File: config.mk
export PLATFORM = ihp-sg13g2
export DESIGN_NAME = program_counter_flat
export DESIGN_NICKNAME = d
export VERILOG_FILES = /design/src/rtl/program_counter_if.sv /design/src/rtl/program_counter.sv /design/src/flat_wrapper.sv
export SDC_FILE = /design/constraint.sdc
export NUM_CORES = 1
export LEC_CHECK = 0
export BUFFER_PORTS_ARGS = -buffer_cell sg13g2_buf_2
export CAP_MARGIN = 25
export CORE_MARGIN = 20
export CORE_UTILIZATION = 49
export DETAILED_ROUTE_END_ITERATION = 6
export GPL_TIMING_DRIVEN = 0
export PLACE_DENSITY = 0.75
export SLEW_MARGIN = 20
export SYNTH_ARGS = -nofsm -noshare
export SYNTH_HDL_FRONTEND = slang
export SYNTH_SLANG_ARGS = --single-unit
export TNS_END_PERCENT = 1
File: constraint.sdc
create_clock -name clk -period 1 [get_ports clk]
set_input_delay 0.05 -clock clk [delete_from_list [all_inputs] [get_ports clk]]
set_output_delay 0.05 -clock clk [all_outputs]
set_load 0.01 [all_outputs]
File: src/rtl/program_counter_if.sv
// rtl/program_counter_if.sv - request/status bundle between fetch control and the program counter
interface program_counter_if #(
    parameter int ADDR_WIDTH  = 8,
    parameter int STACK_DEPTH = 4
);
    localparam int DEPTH_W = $clog2(STACK_DEPTH + 1);

    logic                  pcEn;
    logic                  branchEn;
    logic                  callEn;
    logic                  returnEn;
    logic [ADDR_WIDTH-1:0] branchTarget;
    logic [ADDR_WIDTH-1:0] pc;
    logic                  delayEn;
    logic [DEPTH_W-1:0]    stackDepth;
    logic                  stackErr;

    modport master (
        output pcEn, branchEn, callEn, returnEn, branchTarget,
        input  pc, delayEn, stackDepth, stackErr
    );

    modport slave (
        input  pcEn, branchEn, callEn, returnEn, branchTarget,
        output pc, delayEn, stackDepth, stackErr
    );
endinterface

File: src/rtl/program_counter.sv
// rtl/program_counter.sv - fetch-stage program counter with return-address stack
module program_counter #(
    parameter int                    ADDR_WIDTH  = 8,
    parameter int                    STACK_DEPTH = 4,
    parameter logic [ADDR_WIDTH-1:0] RESET_ADDR  = '0
) (
    input logic              clk,
    input logic              reset,
    program_counter_if.slave bus
);
    localparam int DEPTH_W = $clog2(STACK_DEPTH + 1);
    localparam int PTR_W   = $clog2(STACK_DEPTH);
    localparam logic [DEPTH_W-1:0] FULL = DEPTH_W'(STACK_DEPTH);

    logic [ADDR_WIDTH-1:0] pcReg;
    logic [ADDR_WIDTH-1:0] pcNext;
    logic [ADDR_WIDTH-1:0] pcPlusOne;
    logic                  delayReg;
    logic                  delayNext;
    logic [DEPTH_W-1:0]    depthReg;
    logic [DEPTH_W-1:0]    depthNext;
    logic                  errReg;
    logic                  errNext;
    logic                  pushEn;
    logic [ADDR_WIDTH-1:0] stackMem [STACK_DEPTH];
    logic [PTR_W-1:0]      topIdx;
    logic [PTR_W-1:0]      pushIdx;

    // Stack grows upward: entry depth-1 is the top, entry depth is the next free slot.
    assign pcPlusOne = pcReg + ADDR_WIDTH'(1);
    assign topIdx    = PTR_W'(depthReg - DEPTH_W'(1));
    assign pushIdx   = PTR_W'(depthReg);

    // Pick the single action for this cycle: return > call > branch > increment.
    always_comb begin
        pcNext    = pcReg;
        delayNext = 1'b0;
        depthNext = depthReg;
        errNext   = errReg;
        pushEn    = 1'b0;
        if (bus.pcEn) begin
            if (bus.returnEn) begin
                if (depthReg != '0) begin
                    pcNext    = stackMem[topIdx];
                    depthNext = depthReg - DEPTH_W'(1);
                    delayNext = 1'b1;
                end else begin
                    // Underflow falls through as a plain increment with no redirect.
                    pcNext  = pcPlusOne;
                    errNext = 1'b1;
                end
            end else if (bus.callEn) begin
                pcNext    = bus.branchTarget;
                delayNext = 1'b1;
                if (depthReg != FULL) begin
                    pushEn    = 1'b1;
                    depthNext = depthReg + DEPTH_W'(1);
                end else begin
                    // Overflow still jumps; the return address is simply lost.
                    errNext = 1'b1;
                end
            end else if (bus.branchEn) begin
                pcNext    = bus.branchTarget;
                delayNext = 1'b1;
            end else begin
                pcNext = pcPlusOne;
            end
        end
    end

    // Architectural state registers; reset overrides the enable.
    always_ff @(posedge clk) begin
        if (reset) begin
            pcReg    <= RESET_ADDR;
            delayReg <= 1'b0;
            depthReg <= '0;
            errReg   <= 1'b0;
        end else begin
            pcReg    <= pcNext;
            delayReg <= delayNext;
            depthReg <= depthNext;
            errReg   <= errNext;
        end
    end

    // Return-address storage; contents are meaningless above the current depth, so no reset.
    always_ff @(posedge clk) begin
        if (pushEn && !reset) begin
            stackMem[pushIdx] <= pcPlusOne;
        end
    end

    assign bus.pc         = pcReg;
    assign bus.delayEn    = delayReg;
    assign bus.stackDepth = depthReg;
    assign bus.stackErr   = errReg;
endmodule

File: src/flat_wrapper.sv
// flat-port wrapper written by rule: the top's interface ports become plain ports
module program_counter_flat 
#(
    parameter int                    ADDR_WIDTH  = 8,
    parameter int                    STACK_DEPTH = 4,
    parameter logic [ADDR_WIDTH-1:0] RESET_ADDR  = '0
)
  (clk, reset, bus_pcEn, bus_branchEn, bus_callEn, bus_returnEn, bus_branchTarget, bus_pc, bus_delayEn, bus_stackDepth, bus_stackErr);
  program_counter_if #(.ADDR_WIDTH(ADDR_WIDTH), .STACK_DEPTH(STACK_DEPTH)) bus_i ();
  input logic clk;
  input logic reset;
  input wire logic [$bits(bus_i.pcEn)-1:0] bus_pcEn;
  input wire logic [$bits(bus_i.branchEn)-1:0] bus_branchEn;
  input wire logic [$bits(bus_i.callEn)-1:0] bus_callEn;
  input wire logic [$bits(bus_i.returnEn)-1:0] bus_returnEn;
  input wire logic [$bits(bus_i.branchTarget)-1:0] bus_branchTarget;
  output wire logic [$bits(bus_i.pc)-1:0] bus_pc;
  output wire logic [$bits(bus_i.delayEn)-1:0] bus_delayEn;
  output wire logic [$bits(bus_i.stackDepth)-1:0] bus_stackDepth;
  output wire logic [$bits(bus_i.stackErr)-1:0] bus_stackErr;
  assign bus_i.pcEn = bus_pcEn;
  assign bus_i.branchEn = bus_branchEn;
  assign bus_i.callEn = bus_callEn;
  assign bus_i.returnEn = bus_returnEn;
  assign bus_i.branchTarget = bus_branchTarget;
  assign bus_pc = bus_i.pc;
  assign bus_delayEn = bus_i.delayEn;
  assign bus_stackDepth = bus_i.stackDepth;
  assign bus_stackErr = bus_i.stackErr;
  program_counter #(.ADDR_WIDTH(ADDR_WIDTH), .STACK_DEPTH(STACK_DEPTH), .RESET_ADDR(RESET_ADDR)) u_core (.clk(clk), .reset(reset), .bus(bus_i));
endmodule
Word-level counts from Yosys, hierarchy flattened

Memory sizes are Yosys's and may differ from the RTL's.
Cells that the tools add are included.

Memory bits (read-only): 0
Bits in registers: 13
RAM bits: 32
Bits of input ports: 14
Memories kept: 1
Latch bits: 0
Logic and storage cells: 43
Output and inout port bits: 13

Equality and inequality tests: 4
Shifts and indexed selects: 0
$add $sub $neg: 3
Muxes and demuxes: 22
$lt $le $gt $ge: 0
Reductions and logical operators: 8
Divide/modulo/power cells: 0
Multiply operators: 0
Bitwise operators: 1

Memory list:

| memory          | words | bits a word | rd ports | clocked after memory_dff | write ports | RTL line              | RTL |
|---|---|---|---|---|---|---|---|
| u_core.stackMem | 4     | 8           | 1        | 0                        | 1           | program_counter.sv:25 | `logic [ADDR_WIDTH-1:0] stackMem [STACK_DEPTH];` |

Operators by type and width:

| operator                                         | count |
|---|---|
| 2-to-1 mux 8 bit                                 | 4 |
| 2-to-1 mux 1 bit                                 | 14 |
| 2-to-1 mux 3 bit                                 | 4 |
| adder 8 x 1 -> 8 bit, second input constant      | 1 |
| AND reduction 4 bit                              | 2 |
| != test 2 bit, second input constant             | 2 |
| nonzero test 2 bit                               | 2 |
| adder 3 x 1 -> 3 bit, second input constant      | 1 |
| != test 3 bit, second input constant             | 1 |
| nonzero test 3 bit                               | 1 |
| subtractor 3 x 1 -> 3 bit, second input constant | 1 |
| != test 2 x 1 -> 1 bit, second input constant    | 1 |
| OR reduction 2 bit                               | 1 |
| logical AND 1 bit                                | 1 |
| logical NOT 1 bit                                | 1 |
| inverter 1 bit                                   | 1 |

Logic depth before layout (Yosys ltp)

Gate-level depths: netlist (run 1).

Depth after elaboration: 8
Gate-level depth with buffers: 8
Depth with buffers taken out: 5

Worst setup path before layout (run 1)

OpenSTA, ideal clock, no wires.

Path type: register -> register
From: register u_core.pcReg[0], in the netlist u_core.bus.pc[0]
To: register u_core.pcReg[7], in the netlist u_core.bus.pc[7]
Data arrival time: 0.981 ns
Data required time: 0.883 ns
Buffers on the path: 1
Slack: -0.099 ns
Library setup time: 0.117 ns
Cell stages (with the launch flop): 7
Period minus slack after synthesis: 1.099 ns
Cells stage by stage: dfrbpq_1 buf_8 and4_1 nand4_1 xor2_1 nand3_1 and3_1

Word-level cells in the longest chain between the ends: 4
Elaborated cells on any way between the ends: 5
Classes of those cells: add/sub (1); mux (4)

Ends and longest elaborated chain:

| element                  | RTL line              | RTL |
|---|---|---|
| from (decl)              | program_counter.sv:15 | `logic [ADDR_WIDTH-1:0] pcReg;` |
| from (signal assigned)   | program_counter.sv:79 | `pcReg <= pcNext;` |
| adder 8 x 1 -> 8 bit (*) | program_counter.sv:30 | `assign pcPlusOne = pcReg + ADDR_WIDTH'(1);` |
| 2-to-1 mux 8 bit         | program_counter.sv:62 | `end else if (bus.branchEn) begin` |
| 2-to-1 mux 8 bit         | program_counter.sv:52 | `end else if (bus.callEn) begin` |
| 2-to-1 mux 8 bit (*)     | program_counter.sv:42 | `if (bus.returnEn) begin` |

Mark *: on every way between the ends. The rest lies on a longest branch, timed or not.
A chain may end at the register's enable or synchronous reset.

Worst setup path in the final report (run 1)

From: input port reset
To: memory u_core.stackMem[1][0]

Word-level cells in the longest chain between the ends: 4

Ends and longest elaborated chain:

| element                                | RTL line              | RTL |
|---|---|---|
| from (decl)                            | flat_wrapper.sv:11    | `input logic reset;` |
| logical NOT 1 bit                      | program_counter.sv:88 | `if (pushEn && !reset) begin` |
| logical AND 1 bit                      | program_counter.sv:88 |  |
| 2-to-1 mux 1 bit                       | program_counter.sv:88 |  |
| 2-to-1 mux 1 bit (not written as such) | program_counter.sv:89 | `stackMem[pushIdx] <= pcPlusOne;` |
| to (decl)                              | program_counter.sv:25 |  |

No other way between the ends.

==> reports/results.txt, run 1 <==
The analysis attributes to cell leakage a power of 215 nW. During I/O placement, the number of pins put on the boundary was 27. In this run the horizontal extent of the chip is 134 um.

On the critical path, the stage with the largest delay is an instance of nand2b_2. The min-delay analysis places its worst path in the category input pin to flip-flop. The netlist uses 30 different library cells. From bottom edge to top edge, the die measures 134 um. Setup repair after global routing could not meet its margin everywhere. The worst path needs 1110 ps of the cycle, external delays included. The max-cap check violation count is 0.

The flow ran to the end, but the final reports show violations. In this run the power density over the cells is 800 nW/um^2. For this design, the sink count on the clock tree is 45.

The synthesized design contains 45 register bits. From synthesis to final layout, the design area changed by 30.3%. The logs give 1 for the total number of yosys warnings and 231 for the number of cells produced by synthesis.

The pin slew with the least headroom to its limit works out to 305 ps. Counting the buffers created by CTS gives 9. The tools report the number of global-route vias before repair as 1989. The tools report the data arrival at the endpoint of the critical path as 1200 ps.

TritonCTS built the clock tree. The tools report the final worst setup slack as -106 ps. The most frequently used cell type in the post-synthesis netlist is dfrbpq_1. Sorting the synthesized cells by area gives the leading types as dfrbpq_1, o21ai_1, mux4_1, nand2_1, a221oi_1. The detailed-route wire length is 8600 um. Share of synthesized area occupied by flip-flops and latches: 51.3%. The tools report the number of fillers in the final layout as 418. Global routing used 6.75% of the available tracks. Detailed routing placed a total of 318 um of wire on Metal4. The detailed-routing wirelength on Metal2 was 4640 um; the number of nets in the finished design was 357. The final reports fail on negative setup slack. In this run the worst path has a maximum fanout of 8. Dividing the final minimum period by the clock period gives 111%. The top cell type by area accounts for 51.3% of the synthesized area. The final-report max-slew violation count is 0. The mean cell area of the mapped netlist was 18.6 um^2. Of all cell types, the one taking the most synthesized area is dfrbpq_1. Cells with a size suffix above 1 make up 24.1% of the layout.

For the setup TNS after final layout, the log shows -815 ps. STA classifies the critical path startpoint as an input pin. The worst setup path is captured at a flip-flop. On the worst path, the slowest cell contributes a delay of 190 ps. Most instantiated flip-flop cell in the synthesis netlist: dfrbpq_1. Entering global routing, the biggest net connects 9 pins.

The tools report the Metal3 wirelength from detailed routing as 3640 um. The wire-length estimate of the detail-placed layout is 6130 um. Across the routed clock network, the largest skew measured is 4.09 ps. For this run, design rule violations remaining after detail routing come to 0.

CTS built an H-tree with a depth of 3. Walking the worst path, the cells encountered are buf_8 -> buf_1 -> nand2b_2 -> nor3_2 -> nand3b_1 -> buf_8 -> buf_16 -> buf_16 -> o21ai_1. The later pin in the worst-skew pair is clocked with a latency of 230 ps.

The family of cells with the greatest summed delay on the critical path is simple AND/OR/NAND/NOR gates. The multi-input combinational cells in the finished layout cover a total of 1770 um^2. Clock-pin slew was measured on the worst setup and hold paths at 50 ps.

The first global-routing pass estimated 13000 um of wire. The flow inserted 0 tap cells. The tools report the count of routing violations after the opening detailed-route iteration as 147. The setup path with the least slack is of type input pin to flip-flop. Using the TritonRoute via totals, the vias-per-cell ratio works out to 5.76.

The cell at the root of the clock tree is buf_4. The maximum frequency from static timing analysis is 904 MHz, and the worst max-slew margin expressed relative to the limit is 87.8%. For the count of inserted antenna diode cells, the log shows 0. Combined buffer and inverter count along the critical path: 5. Setup violations remaining at the end of the flow were counted as 26. The logs give 2 for the maximum buffer depth of the clock tree and 0 for the number of antenna violations at the first check in global routing. The count of standard-cell rows came out at 24.

By count the netlist is led by dfrbpq_1, o21ai_1, nand2_1. Total congestion overflow: 0. The total area of sequential cells was 2220 um^2; the number of max-fanout violations in the final report was 0. The logs give 0 for the final hold violation count and 4 for the first-pass detailed-route iteration total.

The detail route stage leaves a number of antenna-violating nets equal to 0. Once the floorplan was initialized, standard cells occupied 50.8% of the core. Dividing the detail-routed wire length by the instance count gives 24.7 um. Placer's final routability congestion estimate: 0.490. Across all layers, the routed design uses 2005 vias. For the worst setup path, the data required time is 1090 ps.

The total area inside the core boundary comes to 8450 um^2. The total of buffers placed on input and output ports was 25; the maximum VDD drop was 9.38 mV. The power after layout is 4.48 mW, and the combined area of all synthesized cells is 4290 um^2.

The die covers 17900 um^2.
-- state kept, by name, summed over array words and instances (netlist names) --
signal,count
u_core.bus.stackErr,1
u_core.bus.stackDepth,3
u_core.bus.pc,8
u_core.bus.delayEn,1
u_core.stackMem,32
-- routing by layer --
| metal | GRT usage, % | share of wire [%] | vias up |
|---|---|---|---|
| Metal5 | 0 | 0 | - |
| Metal4 | 0 | 3.7 | 0 |
| Metal3 | 9.88 | 42 | 54 |
| Metal1 | - | - | 1032 |
| Metal2 | 18.2 | 54 | 919 |
-- cells by family after synthesis --
kind of cell | share of synthesized area (%)
buf+inv | 7.82
xor+xnor | 4.06
mux | 7.10
flops | 51.3
other cells | 0.169
simple gates | 16.5
compound gates | 13.0
-- through the flow --
stage | utilization, % | hold WS (ps) | instance area [um^2] | std cells | setup slack [ps]
2_1_floorplan | - | 159 | 4620 | 275 | -46.1
3_3_place_gp | 57.3 | 179 | 4840 | 300 | -198
3_5_place_dp | 58.1 | 182 | 4910 | 309 | -483
4_1_cts | 64.4 | 68.4 | 5440 | 339 | -56.4
5_1_grt | 66.2 | 80.1 | 5600 | 348 | -142
6_report | 66.2 | 72.8 | 5600 | 348 | -106
-- final timing paths --
check                                              start                     to  slack, ps  depth (start not counted)
worst min-delay path                            bus_pcEn       u_core.bus.pc[2]         70                          3
worst max-delay path                               reset  u_core.stackMem[1][0]       -110                          9
worst max register to register  u_core.bus.stackDepth[0]  u_core.stackMem[1][0]        -80                          7
worst min register to register     u_core.stackMem[3][2]  u_core.stackMem[3][2]        290                          2
-- worst register-to-register path, stage delays in order (launching register included) --
cell and delay [ps]:
dfrbpq_2 240, buf_8 100, buf_16 70, nand3b_1 150, buf_8 130, buf_16 80
buf_16 80, o21ai_1 100
-- layout make-up --
| type | instances | area share [%] |
|---|---|---|
| clock inverter | 3 | 0.292 |
| timing repair buffer | 59 | 13.4 |
| buffer | 12 | 5.25 |
| inverter | 11 | 1.07 |
| tie | 45 | 5.84 |
| sequential | 45 | 39.6 |
| clock buffer | 13 | 2.85 |
| multi-input combinational | 160 | 31.7 |
-- report_power, final --
| part | switching, mW | internal [mW] | total [mW] |
|---|---|---|---|
| Combinational | 0.366 | 0.448 | 0.814 |
| Clock | 0.417 | 0.385 | 0.802 |
| Sequential | 0.102 | 2.76 | 2.86 |
| Total | 0.885 | 3.59 | 4.48 |
-- cells in the final DEF, fill, tap and decap left out --
cell	count
dfrbpq_1	38
mux4_1	8
inv_1	14
buf_8	11
a21oi_1	2
nand3b_1	2
and4_2	1
dfrbpq_2	7
tiehi	45
nor3_2	2
nor3_1	1
nor2b_2	1
nor2_1	10
xnor2_1	5
a21o_2	1
and3_1	1
or2_1	2
nand2b_2	2
nor2_2	1
buf_4	16
nand2b_1	4
buf_2	32
nand2_1	40
and2_1	1
dlygate4sd3_1	1
a21oi_2	1
a22oi_1	2
and2_2	1
xor2_1	7
o21ai_1	42
nand3_1	8
buf_16	6
nor2b_1	3
buf_1	18
nand2_2	2
nand4_1	2
a221oi_1	8
-- timing repair --
| action | CTS | global route |
|---|---|---|
| hold buffers | 1 | 0 |
| gates resized for setup | 39 | 12 |
| endpoints found under the setup margin | 42 | 42 |
| pin swaps | 19 | 14 |
| setup buffers | 13 | 11 |
| endpoints found under the hold margin | 1 | 0 |
Note: power is estimated with default switching activity, not from simulation.
==> inputs of run 2 (changes only) <==
Settings changed: CORE_UTILIZATION 49 to 30, PLACE_DENSITY 0.75 to 0.5, REMOVE_ABC_BUFFERS set to 1, SKIP_CTS_REPAIR_TIMING set to 1.
==> run 2 against run 1 <==
The flow still finishes with violations (negative setup slack). Register-to-register slack worse by 60 ps. Sequential share of layout area increased by 2.5 points. Utilization fell by 27 points.
==> reports/results.txt, run 2 (synthesis results as in run 1) <==
The run finished, with violations left. Leaving out fill and tap cells, the most frequent cells in the layout are tiehi, o21ai_1, nand2_1. The setup TNS after final layout is -1750 ps (-938 ps), and the number of cell instances on the worst register-to-register path is 6 (-1).

The total of buffers placed on input and output ports was 26 (+4.0%). Relative to the synthesized area, the layout overhead comes to 22.5%. The number of nets in the finished design came out at 349 (-2.2%). The tools report the count of inserted antenna diode cells as 0 (unchanged).

The vertical die dimension works out to 160 um (+19%). The path with the worst hold slack has its endpoint at u_core.bus.pc[7]. For the full die area, the log shows 25500 um^2 (+43%). The run gives 9 (unchanged) as the maximum number of pins on one net before global-route repair. Setup repair after global routing could not meet its margin everywhere. The final worst setup slack is -136 ps (-30.7 ps), and the internal power is 3.51 mW (-2.4%). The critical path in this run is classified as flip-flop to flip-flop.

The flip-flop count of the largest register after layout is 32 (unchanged). The tools report the maximum VDD drop as 25.5 mV (+170%). The run gives 6380 um (+4.0%) as the placed wire-length estimate. The start of the worst register-to-register path was u_core.bus.stackDepth[0].

The tools report the H-tree depth reported by CTS as 3 (unchanged). Number of global-route vias before repair: 1949 (-2.0%). The largest register by flop count was u_core.stackMem. The tools report the reg-to-reg critical path endpoint as u_core.bus.pc[6]. For the count of standard-cell rows, the log shows 30 (+25%).

For the net switching power figure, the log shows 863 uW (-2.5%). The share of final-layout standard cells stronger than drive strength 1 was 20.5% (-3.6 points). The most common cell after layout, fill and taps aside is tiehi. Global-route total usage across every layer: 4.64% (-2.1 points).

The data arrival at the endpoint of the critical path is 1260 ps (+60 ps), and the die width is 160 um (+19%). For the inserted tap cell count, the log shows 0 (unchanged). The number of max-fanout violations in the final report is 0 (unchanged). The count of vias placed by the detailed router was 1882 (-6.1%); the worst hold slack was 61.0 ps (-11.9 ps). The via-per-instance ratio is 5.60 (-2.8%), and the fraction of the core area covered by cells at the end of the flow is 39.0% (-27 points). The number of cells on the worst hold path was 3 (unchanged); the number of antenna-violating nets in the routed design was 0 (unchanged). Static power due to leakage: 535 nW (+150%). The logs give 26 (unchanged) for the setup-violating endpoint count in the final report and 8600 um (about the same) for the detailed-route wire length. The run gives 85.4% (-2.4 points) as the worst max-slew margin expressed relative to the limit.

The clock share of power came out at 17.1% (-0.8 points). For the first-pass GRT wire length, the log shows 13000 um (+0.56%). Nature of the critical path endpoint: a flip-flop. The cell area after layout is 5260 um^2 (-6.0%), and the count of routing violations after the opening detailed-route iteration is 69 (-53%). The final-report max-slew violation count came out at 0 (unchanged). The checks that failed: negative setup slack. The initial cell density of the core came out at 31.8% (-19 points).

Worst-skew pair later-pin latency: 230 ps (about the same). The required time at the endpoint of the critical path is 1120 ps (+30 ps), and the register-to-register setup slack is -140 ps (-60 ps). The placer's final routability congestion estimate is 0.517 (+5.6%), and the pin slew with the least headroom to its limit is 365 ps (+59.9 ps).

The fraction of the cycle the final worst path needs was 114% (+3.1 points); the final critical path time including I/O delays and setup was 1140 ps (+30.7 ps). The TritonCTS sink count was 45 (unchanged). The boundary pin count was 27 (unchanged); the number of antenna violations at the first check in global routing was 0 (unchanged). The run gives 0 (unchanged) as the DRC violation count after routing. Clock-pin slew of the registers on the worst-case setup and hold paths: 50 ps (about the same). The worst clock skew on the final layout is 5.13 ps (+1.03 ps). The power density over the cells is 831 nW/um^2 (+3.8%).

The standard cell area after detailed placement was 4690 um^2 (-4.4%). The tree is rooted in a buf_4. The number of buffers created by CTS is 9 (unchanged). Fraction of power consumed by combinational cells: 17.5% (-0.7 points). The tools report the maximum frequency from static timing analysis as 880 MHz (-2.7%). The run gives 0 (unchanged) as the total congestion overflow. The first-pass detailed-route iteration total was 4 (unchanged); the part of the power in registers was 65.4% (+1.5 points). The switching portion of total power came out at 19.7% (about the same). The final hold violation count was 0 (unchanged); the maximum fanout encountered on the critical timing path was 7 (-1).

STA classifies the critical path startpoint as a flip-flop. The tools report the critical hold path startpoint as reset. The run gives 0 (unchanged) as the max-cap check violation count. TritonCTS built the clock tree.

The average wire per cell in the routed design was 25.6 um (+3.5%). The classification of the worst-slack hold path is input pin to flip-flop. The tools report the maximum buffer depth of the clock tree as 2 (unchanged).

The core box area is 13500 um^2 (+60%).
run 2: changes by cell type in the layout (fill, tap and decap cells not counted), sizes merged:
cell and delta:
buf -11, dlygate4sd3 -1
run 2: worst max-delay path by stage:
stage | to | slack, ps | startpoint
global placement | u_core.stackMem[1][5] | -870 | u_core.bus.stackDepth[0]
floorplan | u_core.stackMem[3][0] | -280 | u_core.bus.stackDepth[0]
detailed placement | u_core.stackMem[0][2] | -790 | u_core.bus.stackDepth[0]
CTS | u_core.stackMem[0][1] | -810 | u_core.bus.stackDepth[0]
global route | u_core.bus.pc[6] | -200 | u_core.bus.stackDepth[0]
finish | u_core.bus.pc[6] | -140 | u_core.bus.stackDepth[0]
run 2: critical path, cell delays in order (launching register included):
cell      delay [ps]
dfrbpq_2         210
buf_16            80
buf_4            150
mux4_1           260
a221oi_1         170
o21ai_1           70
nor2b_1           80
run 2: per-stage QoR:
step / worst slack [ps] / total power [mW] / instances
after floorplan: -285 / 3.29 / 261
after global placement: -867 / 3.48 / 287
after detailed placement: -788 / 3.50 / 303
after CTS: -811 / 4.25 / 315
after global routing: -200 / 4.56 / 336
final: -136 / 4.37 / 336
run 2: power groups by stage:
stage / Sequential, mW / Combinational [mW] / Clock [mW]
CTS: 2.85 / 0.618 / 0.780
detailed placement: 2.89 / 0.615 / 0
finish: 2.86 / 0.764 / 0.749
global placement: 2.94 / 0.537 / 0
global route: 2.87 / 0.836 / 0.846
floorplan: 2.90 / 0.385 / 0
run 2: cell type report:
cell class                      instances  area [um^2]
Clock buffer                            9          131
Inverter                               11         59.9
Sequential cell                        45         2220
Tie cell                               45          327
Multi-Input combinational cell        160         1770
Timing Repair Buffer                   63          740
Fill cell                             875         8240
Clock inverter                          3         16.3
run 2: layer usage:
layer   wire, um  global-route usage (%)  part of all wire (%)
Metal4        98                  0.0887                   1.1
Metal5        23                       0                  0.27
Metal2      4720                    11.4                    55
Metal3      3750                    7.51                    44
==> inputs of run 3 (changes only) <==
Settings changed: CELL_PAD_IN_SITES_DETAIL_PLACEMENT set to 2, CELL_PAD_IN_SITES_GLOBAL_PLACEMENT set to 2, PLACE_DENSITY 0.5 to 0.67.
==> run 3 against run 2 <==
The run still ends with negative setup slack unresolved. Die area unchanged. Power about the same. Via count decreased by 0.16%. Largest power group unchanged. Sequential share of layout area about the same. Sequential power about the same. Critical endpoint is now u_core.bus.pc[3]. First-iteration DRC count decreased by 12%. Non-clock buffer count increased by 11. Register-to-register slack improved by 50 ps. Clock-buffer cell count unchanged. Global-route usage increased by 0.39 points. Routed wire length increased by 10%. Hold slack improved by 6.9 ps. Largest cell class unchanged.
==> reports/results.txt, run 3 (synthesis results as in run 1) <==
The maximum frequency from static timing analysis was 919 MHz (+4.5%). The flip-flop count of the largest register after layout came out at 32 (unchanged). The final-report max-slew violation count was 0 (unchanged). For the number of global-route vias before repair, the log shows 2003 (+2.8%). The static power due to leakage was 527 nW (-1.4%); the global-route total usage across every layer was 5.03% (+0.39 points). The vertical die dimension is 160 um (unchanged), and the count of inserted antenna diode cells is 0 (unchanged).

The placer's final routability congestion estimate was 0.507 (-1.9%). The largest register by flop count is u_core.stackMem. The full die area is 25500 um^2 (unchanged), and the worst clock skew on the final layout is 4.44 ps (-0.691 ps). The pin slew with the least headroom to its limit was 359 ps (-5.50 ps). The element type at the critical path start was a flip-flop. The maximum number of pins on one net before global-route repair is 9 (unchanged). Setup repair after global routing could not meet its margin everywhere. The tools report the placed wire-length estimate as 7040 um (+10%). Start of the worst register-to-register path: u_core.bus.stackDepth[0]. The checks that failed: negative setup slack. The number of cell instances on the worst register-to-register path is 8 (+2), and the cell area after layout is 5250 um^2 (-0.14%). Final hold violation count: 0 (unchanged).

DRC violation count after routing: 0 (unchanged). The share of final-layout standard cells stronger than drive strength 1 came out at 20.5% (-0.075 points). Leaving out fill and tap cells, the most frequent cell in the layout is tiehi. The total area of sequential cells was 2220 um^2 (about the same). Total of buffers placed on input and output ports: 26 (unchanged).

The run gives 13800 um (+5.9%) as the first-pass GRT wire length. The path with the worst hold slack has its endpoint at u_core.bus.stackErr. The TritonCTS sink count is 45 (unchanged), and the power density over the cells is 832 nW/um^2 (+0.13%). The number of antenna violations at the first check in global routing is 0 (unchanged). The register-to-register setup slack was -90 ps (+50 ps); the setup-violating endpoint count in the final report was 22 (-15%). The first-pass detailed-route iteration total was 4 (unchanged).

The run gives 304 (+0.33%) as the cell count after placement. The data arrival at the endpoint of the critical path came out at 1210 ps (-50 ps). The initial cell density of the core was 31.8% (unchanged); the core box area was 13500 um^2 (unchanged).

In this run the most critical hold path is launched from bus_pcEn. The count of routing violations after the opening detailed-route iteration was 61 (-12%). The run gives 27 (unchanged) as the boundary pin count.

Area of the multi-input gates: 1770 um^2 (+0.31%). The maximum fanout encountered on the critical timing path works out to 6 (-1). Final worst setup slack: -87.7 ps (+48.7 ps). The number of cells on the worst hold path works out to 3 (unchanged). For the standard cell area after detailed placement, the log shows 4700 um^2 (+0.15%). TritonCTS built the clock tree. The maximum VDD drop is 5.85 mV (-77%).

The inserted tap cell count is 0 (unchanged). The die width was 160 um (unchanged); the maximum buffer depth of the clock tree was 2 (unchanged). The logs give 0 (unchanged) for the number of max-fanout violations in the final report and 9 (unchanged) for the number of buffers created by CTS. The power after layout was 4.37 mW (about the same); the H-tree depth reported by CTS was 3 (unchanged). The final critical path time including I/O delays and setup came out at 1090 ps (-48.7 ps). Count of vias placed by the detailed router: 1879 (-0.16%). In this run the clock root is driven by a buf_4. The max-cap check violation count was 0 (unchanged); the clock-pin slew of the registers on the worst-case setup and hold paths was 50 ps (about the same). The number of cells in the finished layout apart from fillers was 347 (+3.3%). The classification of the worst-slack hold path is input pin to flip-flop. Startpoint-to-endpoint class of the critical path: flip-flop to flip-flop. The top cell types in the final layout, fill and taps aside, are tiehi, o21ai_1, nand2_1. The logs give 67.8 ps (+6.87 ps) for the worst hold slack and 85.7% (+0.22 points) for the worst max-slew margin expressed relative to the limit. The nature of the critical path endpoint was a flip-flop. The worst register-to-register path ends at u_core.bus.pc[3]. The post-synthesis to final-layout area growth was 22.3%; the number of nets in the finished design was 360 (+3.2%). The detailed-route wire length is 9450 um (+10%), and the worst-skew pair later-pin latency is 240 ps (about the same).

The required time at the endpoint of the critical path came out at 1120 ps (about the same). The run finished, with violations left. Fraction of the core area covered by cells at the end of the flow: 38.9% (-0.054 points).

The number of antenna-violating nets in the routed design was 0 (unchanged). The fraction of the cycle the final worst path needs came out at 109% (-4.9 points). The total congestion overflow is 0 (unchanged), and the number of fillers in the final layout is 931 (+6.4%). The via-per-instance ratio is 5.41 (-3.3%), and the average wire per cell in the routed design is 27.2 um (+6.5%).

The count of standard-cell rows was 30 (unchanged).
## run 3: changes by cell type in the layout (fill, tap and decap cells not counted), sizes merged
cell,delta
dlygate4sd3,+1
buf,+10
## run 3: how the worst max path moves through the flow
stage / startpoint / endpoint / slack, ps
floorplan: u_core.bus.stackDepth[0] / u_core.stackMem[3][0] / -280
finish: u_core.bus.stackDepth[0] / u_core.bus.pc[3] / -90
detailed placement: u_core.bus.stackDepth[0] / u_core.bus.pc[6] / -750
CTS: u_core.bus.stackDepth[0] / u_core.bus.pc[6] / -780
global route: u_core.bus.stackDepth[0] / u_core.bus.pc[6] / -170
global placement: u_core.bus.stackDepth[0] / u_core.stackMem[3][4] / -880
## run 3: area by class of cell
cell class | count | area share, %
Multi-Input combinational cell | 160 | 33.8
Inverter | 11 | 1.14
Timing Repair Buffer | 74 | 13.9
Clock inverter | 3 | 0.311
Clock buffer | 9 | 2.49
Sequential cell | 45 | 42.2
Tie cell | 45 | 6.22
## run 3: worst max-delay path, stage by stage (launching register included)
cell and delay (ps):
dfrbpq_2 200, buf_8 80, buf_16 70, nor3_2 100, buf_1 110, a21o_2 160, a221oi_1 90, a22oi_1 110
inv_1 40
## run 3: metrics by stage
step	setup slack [ps]	TNS, ps
after floorplan	-285	-7240
after global placement	-882	-26970
after detailed placement	-747	-26690
after CTS	-778	-28150
after global routing	-167	-3240
final	-87.7	-769
## run 3: power by group
part	switching, mW	internal, mW	total (mW)
clock network	0.416	0.340	0.756
logic	0.375	0.392	0.767
registers	0.0881	2.76	2.85
## run 3: routing by layer
metal / vias to the layer above / wire length (um) / track usage [%]
Metal1: 1032 / - / -
Metal2: 835 / 5280 / 12.4
Metal3: 12 / 4060 / 8.18
Metal4: 0 / 110 / 0
Metal5: - / 0 / 0
